--- src/rtl/ic_test_sequencer.sv ---
// ic_test_sequencer
// Run controller for an N-input gate checker. An operator start press enables
// the checker for a fixed number of cycles (RUN_CYCLES), then the checker's
// pass/fail pair is sampled once and turned into a single sticky verdict plus
// saturating pass/fail tallies. The run is timed rather than edge-watched
// because the checker's flags are sticky and lag one sweep.
//
// Ports:
//   clk, reset       system clock, asynchronous active-high reset
//   start, abort     operator buttons (asynchronous levels, synchronised here)
//   pass, fail       checker result flags (clk domain)
//   checker_enable   drives checker enable, high for RUN_CYCLES cycles per run
//   busy             run in progress (RUN/SAMPLE/REPORT)
//   done, aborted    one-cycle pulses at verdict latch / abort
//   verdict_*        sticky outcome of the last completed run
//   pass_count       passing runs, saturating at 255
//   fail_count       failing or invalid runs, saturating at 255
module ic_test_sequencer #(
    parameter int              STEP_CYCLES = 50000000,
    parameter int              STEPS       = 32,
    parameter int              SWEEPS      = 3,
    // 64-bit so the default product (~4.8e9) does not overflow int
    parameter longint unsigned RUN_CYCLES  = 64'(SWEEPS) * 64'(STEPS) * (64'(STEP_CYCLES) + 64'd1),
    parameter int              TW          = 40
) (
    input  logic       clk,
    input  logic       reset,
    input  logic       start,
    input  logic       abort,
    input  logic       pass,
    input  logic       fail,
    output logic       checker_enable,
    output logic       busy,
    output logic       done,
    output logic       aborted,
    output logic       verdict_pass,
    output logic       verdict_fail,
    output logic       verdict_invalid,
    output logic [7:0] pass_count,
    output logic [7:0] fail_count
);

    localparam logic [TW-1:0] RUN_LAST = TW'(RUN_CYCLES - 64'd1);
    localparam logic [7:0]    CNT_MAX  = 8'hFF;

    typedef enum logic [1:0] {IDLE, RUN, SAMPLE, REPORT} state_t;

    state_t        state, nstate;
    logic [TW-1:0] timer;
    logic          start_s1, start_s2, start_s2_d, start_pulse;
    logic          abort_s1, abort_s2;
    logic          pass_r, fail_r;

    // State register
    always_ff @(posedge clk or posedge reset) begin
        if (reset) state <= IDLE;
        else       state <= nstate;
    end

    // Next-state logic; abort wins over timer expiry in RUN
    always_comb begin
        nstate = state;
        case (state)
            IDLE:    if (start_pulse && !abort_s2) nstate = RUN;
            RUN:     if (abort_s2)                 nstate = IDLE;
                     else if (timer == RUN_LAST)   nstate = SAMPLE;
            SAMPLE:  nstate = REPORT;
            REPORT:  nstate = IDLE;
            default: nstate = IDLE;
        endcase
    end

    // Outputs decoded from the state register, so they are glitch-free and
    // drop immediately when reset clears the state.
    always_comb begin
        checker_enable = (state == RUN);
        busy           = (state != IDLE);
    end

    // Synchronisers, run timer, verdicts, tallies and pulses
    always_ff @(posedge clk or posedge reset) begin
        if (reset) begin
            start_s1        <= 1'b0;
            start_s2        <= 1'b0;
            start_s2_d      <= 1'b0;
            start_pulse     <= 1'b0;
            abort_s1        <= 1'b0;
            abort_s2        <= 1'b0;
            timer           <= '0;
            pass_r          <= 1'b0;
            fail_r          <= 1'b0;
            done            <= 1'b0;
            aborted         <= 1'b0;
            verdict_pass    <= 1'b0;
            verdict_fail    <= 1'b0;
            verdict_invalid <= 1'b0;
            pass_count      <= 8'd0;
            fail_count      <= 8'd0;
        end else begin
            start_s1    <= start;
            start_s2    <= start_s1;
            start_s2_d  <= start_s2;
            // registered rising-edge detect: one pulse per press
            start_pulse <= start_s2 & ~start_s2_d;
            abort_s1    <= abort;
            abort_s2    <= abort_s1;
            done        <= 1'b0;
            aborted     <= 1'b0;
            case (state)
                IDLE: begin
                    if (start_pulse && !abort_s2) begin
                        verdict_pass    <= 1'b0;
                        verdict_fail    <= 1'b0;
                        verdict_invalid <= 1'b0;
                        timer           <= '0;
                    end
                end
                RUN: begin
                    if (abort_s2) aborted <= 1'b1;
                    else          timer   <= timer + 1'b1;
                end
                SAMPLE: begin
                    pass_r <= pass;
                    fail_r <= fail;
                end
                REPORT: begin
                    done <= 1'b1;
                    if (pass_r && !fail_r) begin
                        verdict_pass <= 1'b1;
                        if (pass_count != CNT_MAX) pass_count <= pass_count + 8'd1;
                    end else begin
                        if (!pass_r && fail_r) verdict_fail    <= 1'b1;
                        else                   verdict_invalid <= 1'b1;
                        if (fail_count != CNT_MAX) fail_count <= fail_count + 8'd1;
                    end
                end
                default: ;
            endcase
        end
    end

endmodule

--- config.mk ---
export PLATFORM = asap7
export DESIGN_NAME = ic_test_sequencer
export DESIGN_NICKNAME = d
export VERILOG_FILES = /design/src/rtl/ic_test_sequencer.sv
export SDC_FILE = /design/constraint.sdc
export NUM_CORES = 1
export LEC_CHECK = 0
export BUFFER_PORTS_ARGS = -buffer_cell BUFx2_ASAP7_75t_R
export CORE_MARGIN = 1.5
export CORE_UTILIZATION = 35
export CORNER = TC
export DETAILED_ROUTE_END_ITERATION = 8
export PLACE_DENSITY = 0.57
export SLEW_MARGIN = 40
export SYNTH_ARGS = -nofsm -noshare
export SYNTH_HDL_FRONTEND = slang
export SYNTH_SLANG_ARGS = --single-unit
--- constraint.sdc ---
# times in ps, capacitances in fF
create_clock -name clk -period 380 [get_ports clk]
set_input_delay 76 -clock clk [delete_from_list [all_inputs] [get_ports clk]]
set_output_delay 76 -clock clk [all_outputs]
set_load 2 [all_outputs]
==> impl_results.md, run 1 <==
* Routed wl M3 at approximately 470 um
* Fin crit period at between 300 and 400 ps
* Critical path type: flip-flop to flip-flop
* Overflow after GRT at 0
* Slew headroom at between 60% and 70%
* Main synth FF type: DFFASRHQNx1
* Clk root buf: BUFx4
* Final Non-Filler Cells at around 570
* Number of synthesized register bits at between 70 and 80
* Clock share of power at roughly half
* PortBufs at 28
* Chip Width at 15.5 um
* Max clock buf depth at 2
* P_int at 237 uW
* Mean post-synth cell area at 0.149 um^2
* Leading area contributor after synthesis: DFFASRHQNx1
* Required time of the critical path at about 430 ps
* TNS Setup at 0 ps
* Reg clk slew, reported paths at about 24 ps
* Register area at ~27 um^2
* CP startpoint: timer[2]$_DFFE_PP0P_
* M2 wire length at between 400 and 500 um
* Measured slew at the worst slew-check pin at approximately 130 ps
* DR vias/cell at 6.58
* Setup crit start kind: flip-flop
* Unrepaired setup endpoints after global routing: no
* Share of the synthesized area in the top cell type at 49.4%
* PD cells at roughly 5400 nW/um^2
* Switching power at between 100 and 150 uW
* Seq pwr share at a little over two fifths
* Crit path DAT at ~370 ps
* # diodes at 0
* Comb pwr share at 9.9%
* Max rail drop VDD at between 0.002 and 0.003 V
* Total number of vias at about 3700
* Initial core utilization at 36.1%
* Gate count of the mapped netlist at around 370
* Hold_sp: start
* Static Leakage at between 0.04 and 0.05 uW
* GRT Util Overall at 5.17%
* M4 Wirelength at 62 um
* Final net count at between 400 and 500
* First-pass GRT wire length at between 1500 and 2000 um
* Number of global-route vias before repair at roughly 3300
* Clk sink count at a little over 70
* Die area at 239 um^2
* Synth cell types at 33
* Count leader, synth: DFFASRHQNx1
* Hold Buf Count CTS at 0
* Die H at roughly 15 um
* Post-route ant nets at 0
* DR WL/cell at about 1.7 um
* CTS tree: built
* Fmax at between 3000 and 4000 MHz
* Drt first pass iters at 4
* Asr flop ratio synth at 100%
* Clock latency on the worst-skew pair at roughly 65 ps
* Core area at between 150 and 200 um^2
* Largest net degree at the start of global routing at 52
* Post-synth top cells: 71 x DFFASRHQNx1, 52 x INVx1, 32 x OR3x1, 26 x AND3x1, 24 x OR4x1
* First DRT Iteration DRCs at approximately 120
* Synth Cell Area at between 50 and 60 um^2
* Fill count at approximately 740
* Num CTS Buffers at 9
* Sw frac at around a third
* Max Cap Violations at 0
* Setup repair bufs after CTS at 0
* Final hold vios at 0
* Routed wire length at around 1000 um
* H-tree levels at 3
* Register area share after synthesis at approximately 49%
* Multi-input gate area at roughly 24 um^2
* Post-CTS Resized at 0
* Synth warn at 1
* I/O pin total at 29
* Cells after DPL at approximately 550
* Worst Setup End Kind: flip-flop
* CP max FO at 7
* Clk_skew at 4.73 ps
* DR DRC count at 0
* Reg-to-Reg Start: timer[2]$_DFFE_PP0P_
* Synth top area cells: DFFASRHQNx1 49%, OR3x1 5.1%, OR4x1 4.5%
* Worst min-delay path category: input pin to flip-flop
* # rows at 45
* Gp weighted congestion at between 0.5 and 0.6
* Area Growth Syn to Fin at 17.6%
* Setup Viol. Count Final at 0
* Layout cell share with drive strength beyond 1 at between 20% and 30%
* Outcome: completed
* Fin crit share at approximately 86%
* Max-slew violations at 0
* HPWL Detailed at around 720 um
## cell type report
| class | count | area share [%] |
|---|---|---|
| flip-flops and latches | 71 | 42.0 |
| clock buffers | 13 | 2.66 |
| well taps | 90 | 4.10 |
| multi-input cells | 229 | 37.6 |
| clock inverters | 3 | 0.387 |
| inverters | 52 | 3.57 |
| tie cells | 71 | 4.85 |
| repair buffers | 39 | 4.78 |
## power by group through the flow
stage / Clock [uW] / Sequential [uW] / Combinational [uW]
5_1_grt: 178 / 147 / 36.6
2_1_floorplan: 0 / 149 / 29.9
4_1_cts: 171 / 146 / 34.6
6_report: 168 / 146 / 34.5
3_3_place_gp: 0 / 150 / 34.2
3_5_place_dp: 0 / 150 / 34.4
## placed cells by master (no fill, tap or decap), drive strengths merged
master | synthesis | layout
OA31 | 1 | 1
OA21 | 10 | 10
NOR2 | 9 | 9
AO22 | 1 | 1
AND2 | 13 | 13
AO21 | 8 | 8
AOI21 | 2 | 2
AND3 | 26 | 26
OR2 | 12 | 12
OR5 | 7 | 7
OAI21 | 18 | 18
AND4 | 10 | 10
NOR3 | 3 | 3
DFFASRHQN | 71 | 71
OA211 | 9 | 9
AO31 | 4 | 4
INV | 52 | 55
AOI211 | 1 | 1
OR4 | 25 | 25
OAI22 | 1 | 1
TIEHI | 1 | 71
XNOR2 | 12 | 12
XOR2 | 3 | 3
AO32 | 1 | 1
OR3 | 32 | 32
AND5 | 1 | 1
NAND2 | 20 | 20
BUF | 12 | 52
## metrics by stage
stage	cell area (um^2)	utilization, %	power, uW	worst slack (ps)	hold WS [ps]
floorplan	57.5	-	179	63.4	46.6
global placement	62.1	41.2	184	62.2	46.9
detailed placement	62.1	41.2	184	56.6	47.5
CTS	64.1	42.5	352	55.3	8.82
global route	64.1	42.5	362	47.6	5.67
finish	64.1	42.5	349	53.9	11.4
## final timing paths
kind / end / cells past startpoint / slack [ps]
setup / recovery: timer[38]$_DFFE_PP0P_ / 5 / 54
hold / removal: start_s1$_DFF_PP0_ / 1 / 11
setup reg to reg: timer[38]$_DFFE_PP0P_ / 5 / 54
hold reg to reg: abort_s2$_DFF_PP0_ / 1 / 43
max in group asynchronous: timer[4]$_DFFE_PP0P_ / 3 / 254
min in group asynchronous: pass_count[7]$_DFFE_PP0P_ / 2 / 27
## sequential cells by signal, indices dropped and copies added, names as in the netlist
register         cells
abort_s1             1
abort_s2             1
aborted              1
done                 1
fail_count           8
fail_r               1
pass_count           8
pass_r               1
start_pulse          1
start_s1             1
start_s2             1
start_s2_d           1
state                2
timer               40
verdict_fail         1
verdict_invalid      1
verdict_pass         1
## worst max-delay path: stages (launching register included)
cell and delay (ps):
DFFASRHQNx1 76, OR3x1 44, OR5x1 62, OR4x1 64
OR4x1 47, NAND2x1 12
## kinds of logic after synthesis
group	after synthesis	share of synthesized area [%]
xor+xnor	15	4.42
buf+inv	64	6.21
flops	71	49.4
simple gates	158	27.3
compound gates	56	12.5
other cells	1	0.0803
## layer usage
metal	part of all wire (%)	vias up	global-route usage [%]
M7	0	-	0
M6	0	0	0
M5	2.0	0	1.28
M4	6.3	24	2.08
M3	48	154	9.68
M2	43	2154	12.3
M1	-	1408	-
Power figures use the tool's default switching activity.
==> run 2, diff against run 1 <==
--- a/config.mk
+++ b/config.mk
@@ -5,7 +5,7 @@
 export SDC_FILE = /design/constraint.sdc
 export NUM_CORES = 1
 export LEC_CHECK = 0
-export BUFFER_PORTS_ARGS = -buffer_cell BUFx2_ASAP7_75t_R
+export BUFFER_PORTS_ARGS = -buffer_cell BUFx4_ASAP7_75t_R
 export CORE_MARGIN = 1.5
 export CORE_UTILIZATION = 35
 export CORNER = TC
==> impl_results.md, run 2 (synthesized netlist as in run 1, its figures left out) <==
* Drt first pass iters at 4
* Core area at roughly 150 um^2
* Post-CTS Resized at 0
* Static Leakage at ~0.047 uW
* # rows at 45
* Die area at about 240 um^2
* Number of flip-flops in the largest register at 40
* Worst Setup End Kind: flip-flop
* Die H at around 15 um
* Final setup margin at a little over 50 ps
* Fin crit share at approximately 86%
* Max clock buf depth at 2
* M4 Wirelength at just under 70 um
* Layout Utilization at roughly 43%
* Required time of the critical path at between 400 and 500 ps
* First DRT Iteration DRCs at between 150 and 200
* DR WL/cell at 1.77 um
* Hold Buf Count CTS at 0
* Commonest non-fill, non-tap cells in the layout: 71 x DFFASRHQNx1, 71 x TIEHIx1, 51 x INVx1
* Crit path DAT at around 370 ps
* Layout cell share with drive strength beyond 1 at 24.8%
* Number of global-route vias before repair at around 3300
* Chip Width at approximately 15 um
* First-pass GRT wire length at 1650 um
* Place WS at a little over 50 ps
* Design area at between 60 and 70 um^2
* Clock share of power at approximately 44%
* Tot Pwr at between 300 and 400 uW
* Final hold vios at 0
* Reg clk slew, reported paths at roughly 23 ps
* Largest Register: timer
* Clk root buf: BUFx4
* Post-route ant nets at 0
* Clk_skew at 4.42 ps
* Setup repair bufs after CTS at 0
* Measured slew at the worst slew-check pin at around 170 ps
* Outcome: completed
* Routed wl M3 at 490 um
* Register area at about 27 um^2
* Clk sink count at 71
* Fmax at around 3000 MHz
* I/O pin total at 29
* Max-slew violations at 0
* PortBufs at 28
* Sw frac at between 30% and 40%
* Max Cap Violations at 0
* Overflow after GRT at 0
* Routed wire length at about 1000 um
* Setup Viol. Count Final at 0
* Multi-input gate area at around 24 um^2
* Placed cell area at about 63 um^2
* Num CTS Buffers at 9
* Top Registers: timer (40), fail_count (8), pass_count (8)
* GRT Util Overall at around 5.3%
* Comb pwr share at 10.9%
* Fin crit period at between 300 and 400 ps
* Setup crit start kind: flip-flop
* Slew headroom at 46.5%
* Gp weighted congestion at ~0.55
* Total number of vias at between 3000 and 4000
* Fill count at around 760
* # diodes at 0
* Seq pwr share at 45.1%
* Switching power at approximately 110 uW
* Final net count at ~480
* Area Growth Syn to Fin at 18.0%
* M2 wire length at about 410 um
* Initial core utilization at approximately 36%
* DR vias/cell at around 6.5
* CP max FO at 7
* Max rail drop VDD at ~0.0016 V
* Worst min-delay path category: input pin to flip-flop
* PD cells at approximately 5000 nW/um^2
* DR DRC count at 0
* HPWL Detailed at between 700 and 800 um
* Clock latency on the worst-skew pair at ~64 ps
* Unrepaired setup endpoints after global routing: no
* H-tree levels at 3
* P_int at ~210 uW
* Critical path type: flip-flop to flip-flop
* TNS Setup at 0 ps
* Largest net degree at the start of global routing at between 70 and 80
* CTS tree: built
run 2: changes by cell type in the layout (fill, tap and decap cells not counted), sizes merged:
cell  delta
INV      +2
BUF      -5
run 2: power by group through the flow:
stage                     clock [uW]  combinational [uW]  sequential, uW
after floorplan                    0                29.9             149
after global placement             0                35.2             150
after detailed placement           0                35.1             150
after CTS                        146                35.4             146
after global routing             153                37.9             147
final                            142                35.4             146
run 2: stage by stage:
stage,hold WS [ps],cells
after global routing,10.6,565
after floorplan,46.6,435
after global placement,46.8,549
after CTS,14.0,565
final,17.5,565
after detailed placement,47.5,549
run 2: layout make-up:
type	count	share of cell area (%)
flip-flops and latches	71	41.9
multi-input cells	229	37.5
repair buffers	36	5.63
tie cells	71	4.83
well taps	90	4.09
inverters	52	3.56
clock buffers	11	1.86
clock inverters	5	0.590
run 2: critical path, cell delays in order (launching register included):
cell         delay, ps
DFFASRHQNx1         78
OR3x1               44
OR5x1               63
OR4x1               64
OR4x1               47
NAND2x1             12
run 2: final timing paths:
check / from / cells past startpoint / slack, ps / end
setup / recovery: timer[2]$_DFFE_PP0P_ / 5 / 52 / timer[38]$_DFFE_PP0P_
hold / removal: start / 1 / 17 / start_s1$_DFF_PP0_
setup reg to reg: timer[2]$_DFFE_PP0P_ / 5 / 52 / timer[38]$_DFFE_PP0P_
hold reg to reg: abort_s1$_DFF_PP0_ / 1 / 44 / abort_s2$_DFF_PP0_
max in group asynchronous: reset / 3 / 282 / timer[15]$_DFFE_PP0P_
min in group asynchronous: reset / 3 / 37 / pass_count[2]$_DFFE_PP0P_
run 2: layer usage:
metal / vias up / GRT usage (%) / part of all wire [%]
M1: 1402 / - / -
M2: 2082 / 12.3 / 41
M6: 0 / 0 / 0
M3: 156 / 9.91 / 49
M4: 25 / 1.72 / 6.8
M5: 0 / 1.87 / 2.8
M7: - / 0 / 0
==> run 3, diff against run 2 <==
==> constraint.sdc (replaced) <==
# times in ps, capacitances in fF
create_clock -name clk -period 380 [get_ports clk]
set_input_delay 38 -clock clk [delete_from_list [all_inputs] [get_ports clk]]
set_output_delay 38 -clock clk [all_outputs]
set_load 2 [all_outputs]
==> impl_results.md, run 3 (synthesized netlist as in run 1, its figures left out) <==
* HPWL Detailed at between 700 and 800 um
* Setup repair bufs after CTS at 0
* CP max stage cell: DFFASRHQNx1
* Die H at ~15 um
* Setup Viol. Count Final at 0
* Largest net degree at the start of global routing at between 40 and 50
* Area Growth Syn to Fin at 18.9%
* Max-slew violations at 0
* Crit path capture: timer[7]$_DFFE_PP0P_
* Clk root buf: BUFx4
* Design area at between 60 and 70 um^2
* Setup crit start kind: flip-flop
* H-tree levels at 3
* CP Cell Sequence: OR3x1, OR5x1, BUFx3, OR3x1, XOR2x2, AND2x2
* Routed wl M3 at slightly above 500 um
* TNS Setup at 0 ps
* Critical path type: flip-flop to flip-flop
* Overflow after GRT at 0
* DR DRC count at 0
* First-pass GRT wire length at about 1700 um
* Drt first pass iters at 4
* Core area at around 150 um^2
* First DRT Iteration DRCs at between 100 and 150
* CP max FO at 7
* Layout cell share with drive strength beyond 1 at between 20% and 30%
* PortBufs at 28
* Routed wire length at 1020 um
* DR WL/cell at approximately 1.8 um
* Worst path most repeated cell: OR3x1
* Final hold vios at 0
* PD cells at between 5000 and 6000 nW/um^2
* Final Non-Filler Cells at between 500 and 600
* Number of global-route vias before repair at between 3000 and 4000
* Reg clk slew, reported paths at between 20 and 25 ps
* DR vias/cell at 6.46
* Final net count at 480
* Fill count at approximately 760
* Reg-to-Reg Start: timer[2]$_DFFE_PP0P_
* GRT Util Overall at approximately 5.4%
* Chip Width at between 15 and 20 um
* Measured slew at the worst slew-check pin at between 150 and 200 ps
* M2 wire length at about 430 um
* Final setup margin at ~50 ps
* Static Leakage at about 0.048 uW
* Unrepaired setup endpoints after global routing: no
* Post-CTS Resized at 0
* Cells after DPL at approximately 550
* R2R depth at 6
* Placed cell area at around 63 um^2
* Number of flip-flops in the largest register at 40
* Largest Register: timer
* Worst min-delay path category: input pin to async pin
* I/O pin total at 29
* Num CTS Buffers at 9
* Post-route ant nets at 0
* Clock latency on the worst-skew pair at ~63 ps
* Hold Buf Count CTS at 4
* Crit Reg-Reg Endpoint: timer[7]$_DFFE_PP0P_
* Max clock buf depth at 2
* CP startpoint: timer[2]$_DFFE_PP0P_
* # diodes at 0
* CTS tree: built
* Slew headroom at 49.7%
* Top Registers: timer (40), fail_count (8), pass_count (8)
* Gp weighted congestion at around 0.55
* Max rail drop VDD at roughly 0.0018 V
* # rows at 45
* Number of cells on the critical path at 6
* Die area at roughly 240 um^2
* Largest stage delay, worst path at between 70 and 80 ps
* Clk_skew at roughly 4.3 ps
* Commonest non-fill, non-tap cells in the layout: 71 x DFFASRHQNx1, 71 x TIEHIx1, 51 x INVx1
* Outcome: completed
* Fin crit period at between 300 and 400 ps
* M4 Wirelength at 55 um
* Max Cap Violations at 0
* Fmax at about 3000 MHz
* Initial core utilization at between 30% and 40%
* R2R Setup Slk at about 50 ps
* Worst Setup End Kind: flip-flop
* Total number of vias at 3670
* Place WS at approximately 53 ps
* Number of buffers and inverters on the critical path at 1
* Required time of the critical path at 425 ps
* Fin crit share at between 80 and 90%
* Clk sink count at 71
* Layout Utilization at between 40% and 50%
* Delay-heaviest family, CP: simple AND/OR/NAND/NOR gates
* Crit path DAT at 376 ps
-- run 3: cell count changes in the layout (fill, tap and decap cells not counted), sizes merged --
cell / before / now
BUF: 47 / 54
INV: 57 / 53
-- run 3: layout make-up --
class	count	area [um^2]	share of cell area [%]
Inverter	52	2.29	3.54
Tap cell	90	2.62	4.05
Timing Repair Buffer	40	3.91	6.04
Multi-Input combinational cell	229	24.1	37.3
Sequential cell	71	26.9	41.6
Clock buffer	14	1.68	2.59
Tie cell	71	3.11	4.80
Clock inverter	1	0.102	0.158
-- run 3: per-layer routing --
metal | part of all wire (%) | track usage [%] | vias to the layer above
M1 | - | - | 1409
M2 | 42 | 12.0 | 2083
M3 | 50 | 10.8 | 149
M4 | 5.4 | 1.61 | 29
M5 | 2.8 | 1.87 | 0
M6 | 0 | 0 | 0
M7 | 0 | 0 | -
-- run 3: worst min path at each step --
stage | endpoint | slack [ps] | depth (start not counted)
after global routing | abort_s1$_DFF_PP0_ | 9 | 3
after floorplan | abort_s1$_DFF_PP0_ | 28 | 0
after detailed placement | start_s2$_DFF_PP0_ | 48 | 1
after global placement | abort_s2$_DFF_PP0_ | 47 | 1
after CTS | pass_count[4]$_DFFE_PP0P_ | 12 | 2
final | pass_count[4]$_DFFE_PP0P_ | 11 | 2
-- run 3: worst reg2reg max path, stage delays in order, from the launching register on --
cell and delay, ps:
DFFASRHQNx1 78, OR3x1 45, OR5x1 63, BUFx3 34
OR3x1 37, XOR2x2 36, AND2x2 19
-- run 3: power breakdown --
part | internal, uW | switching [uW]
sequential | 136 | 9.88
clock | 82.1 | 75.1
combinational | 15.0 | 21.0
total | 233 | 106
-- run 3: per-stage QoR --
stage                     power (uW)  hold slack [ps]
after global routing             353             9.47
final                            339             11.4
after floorplan                  179             27.6
after global placement           185             46.8
after detailed placement         185             47.6
after CTS                        343             11.6
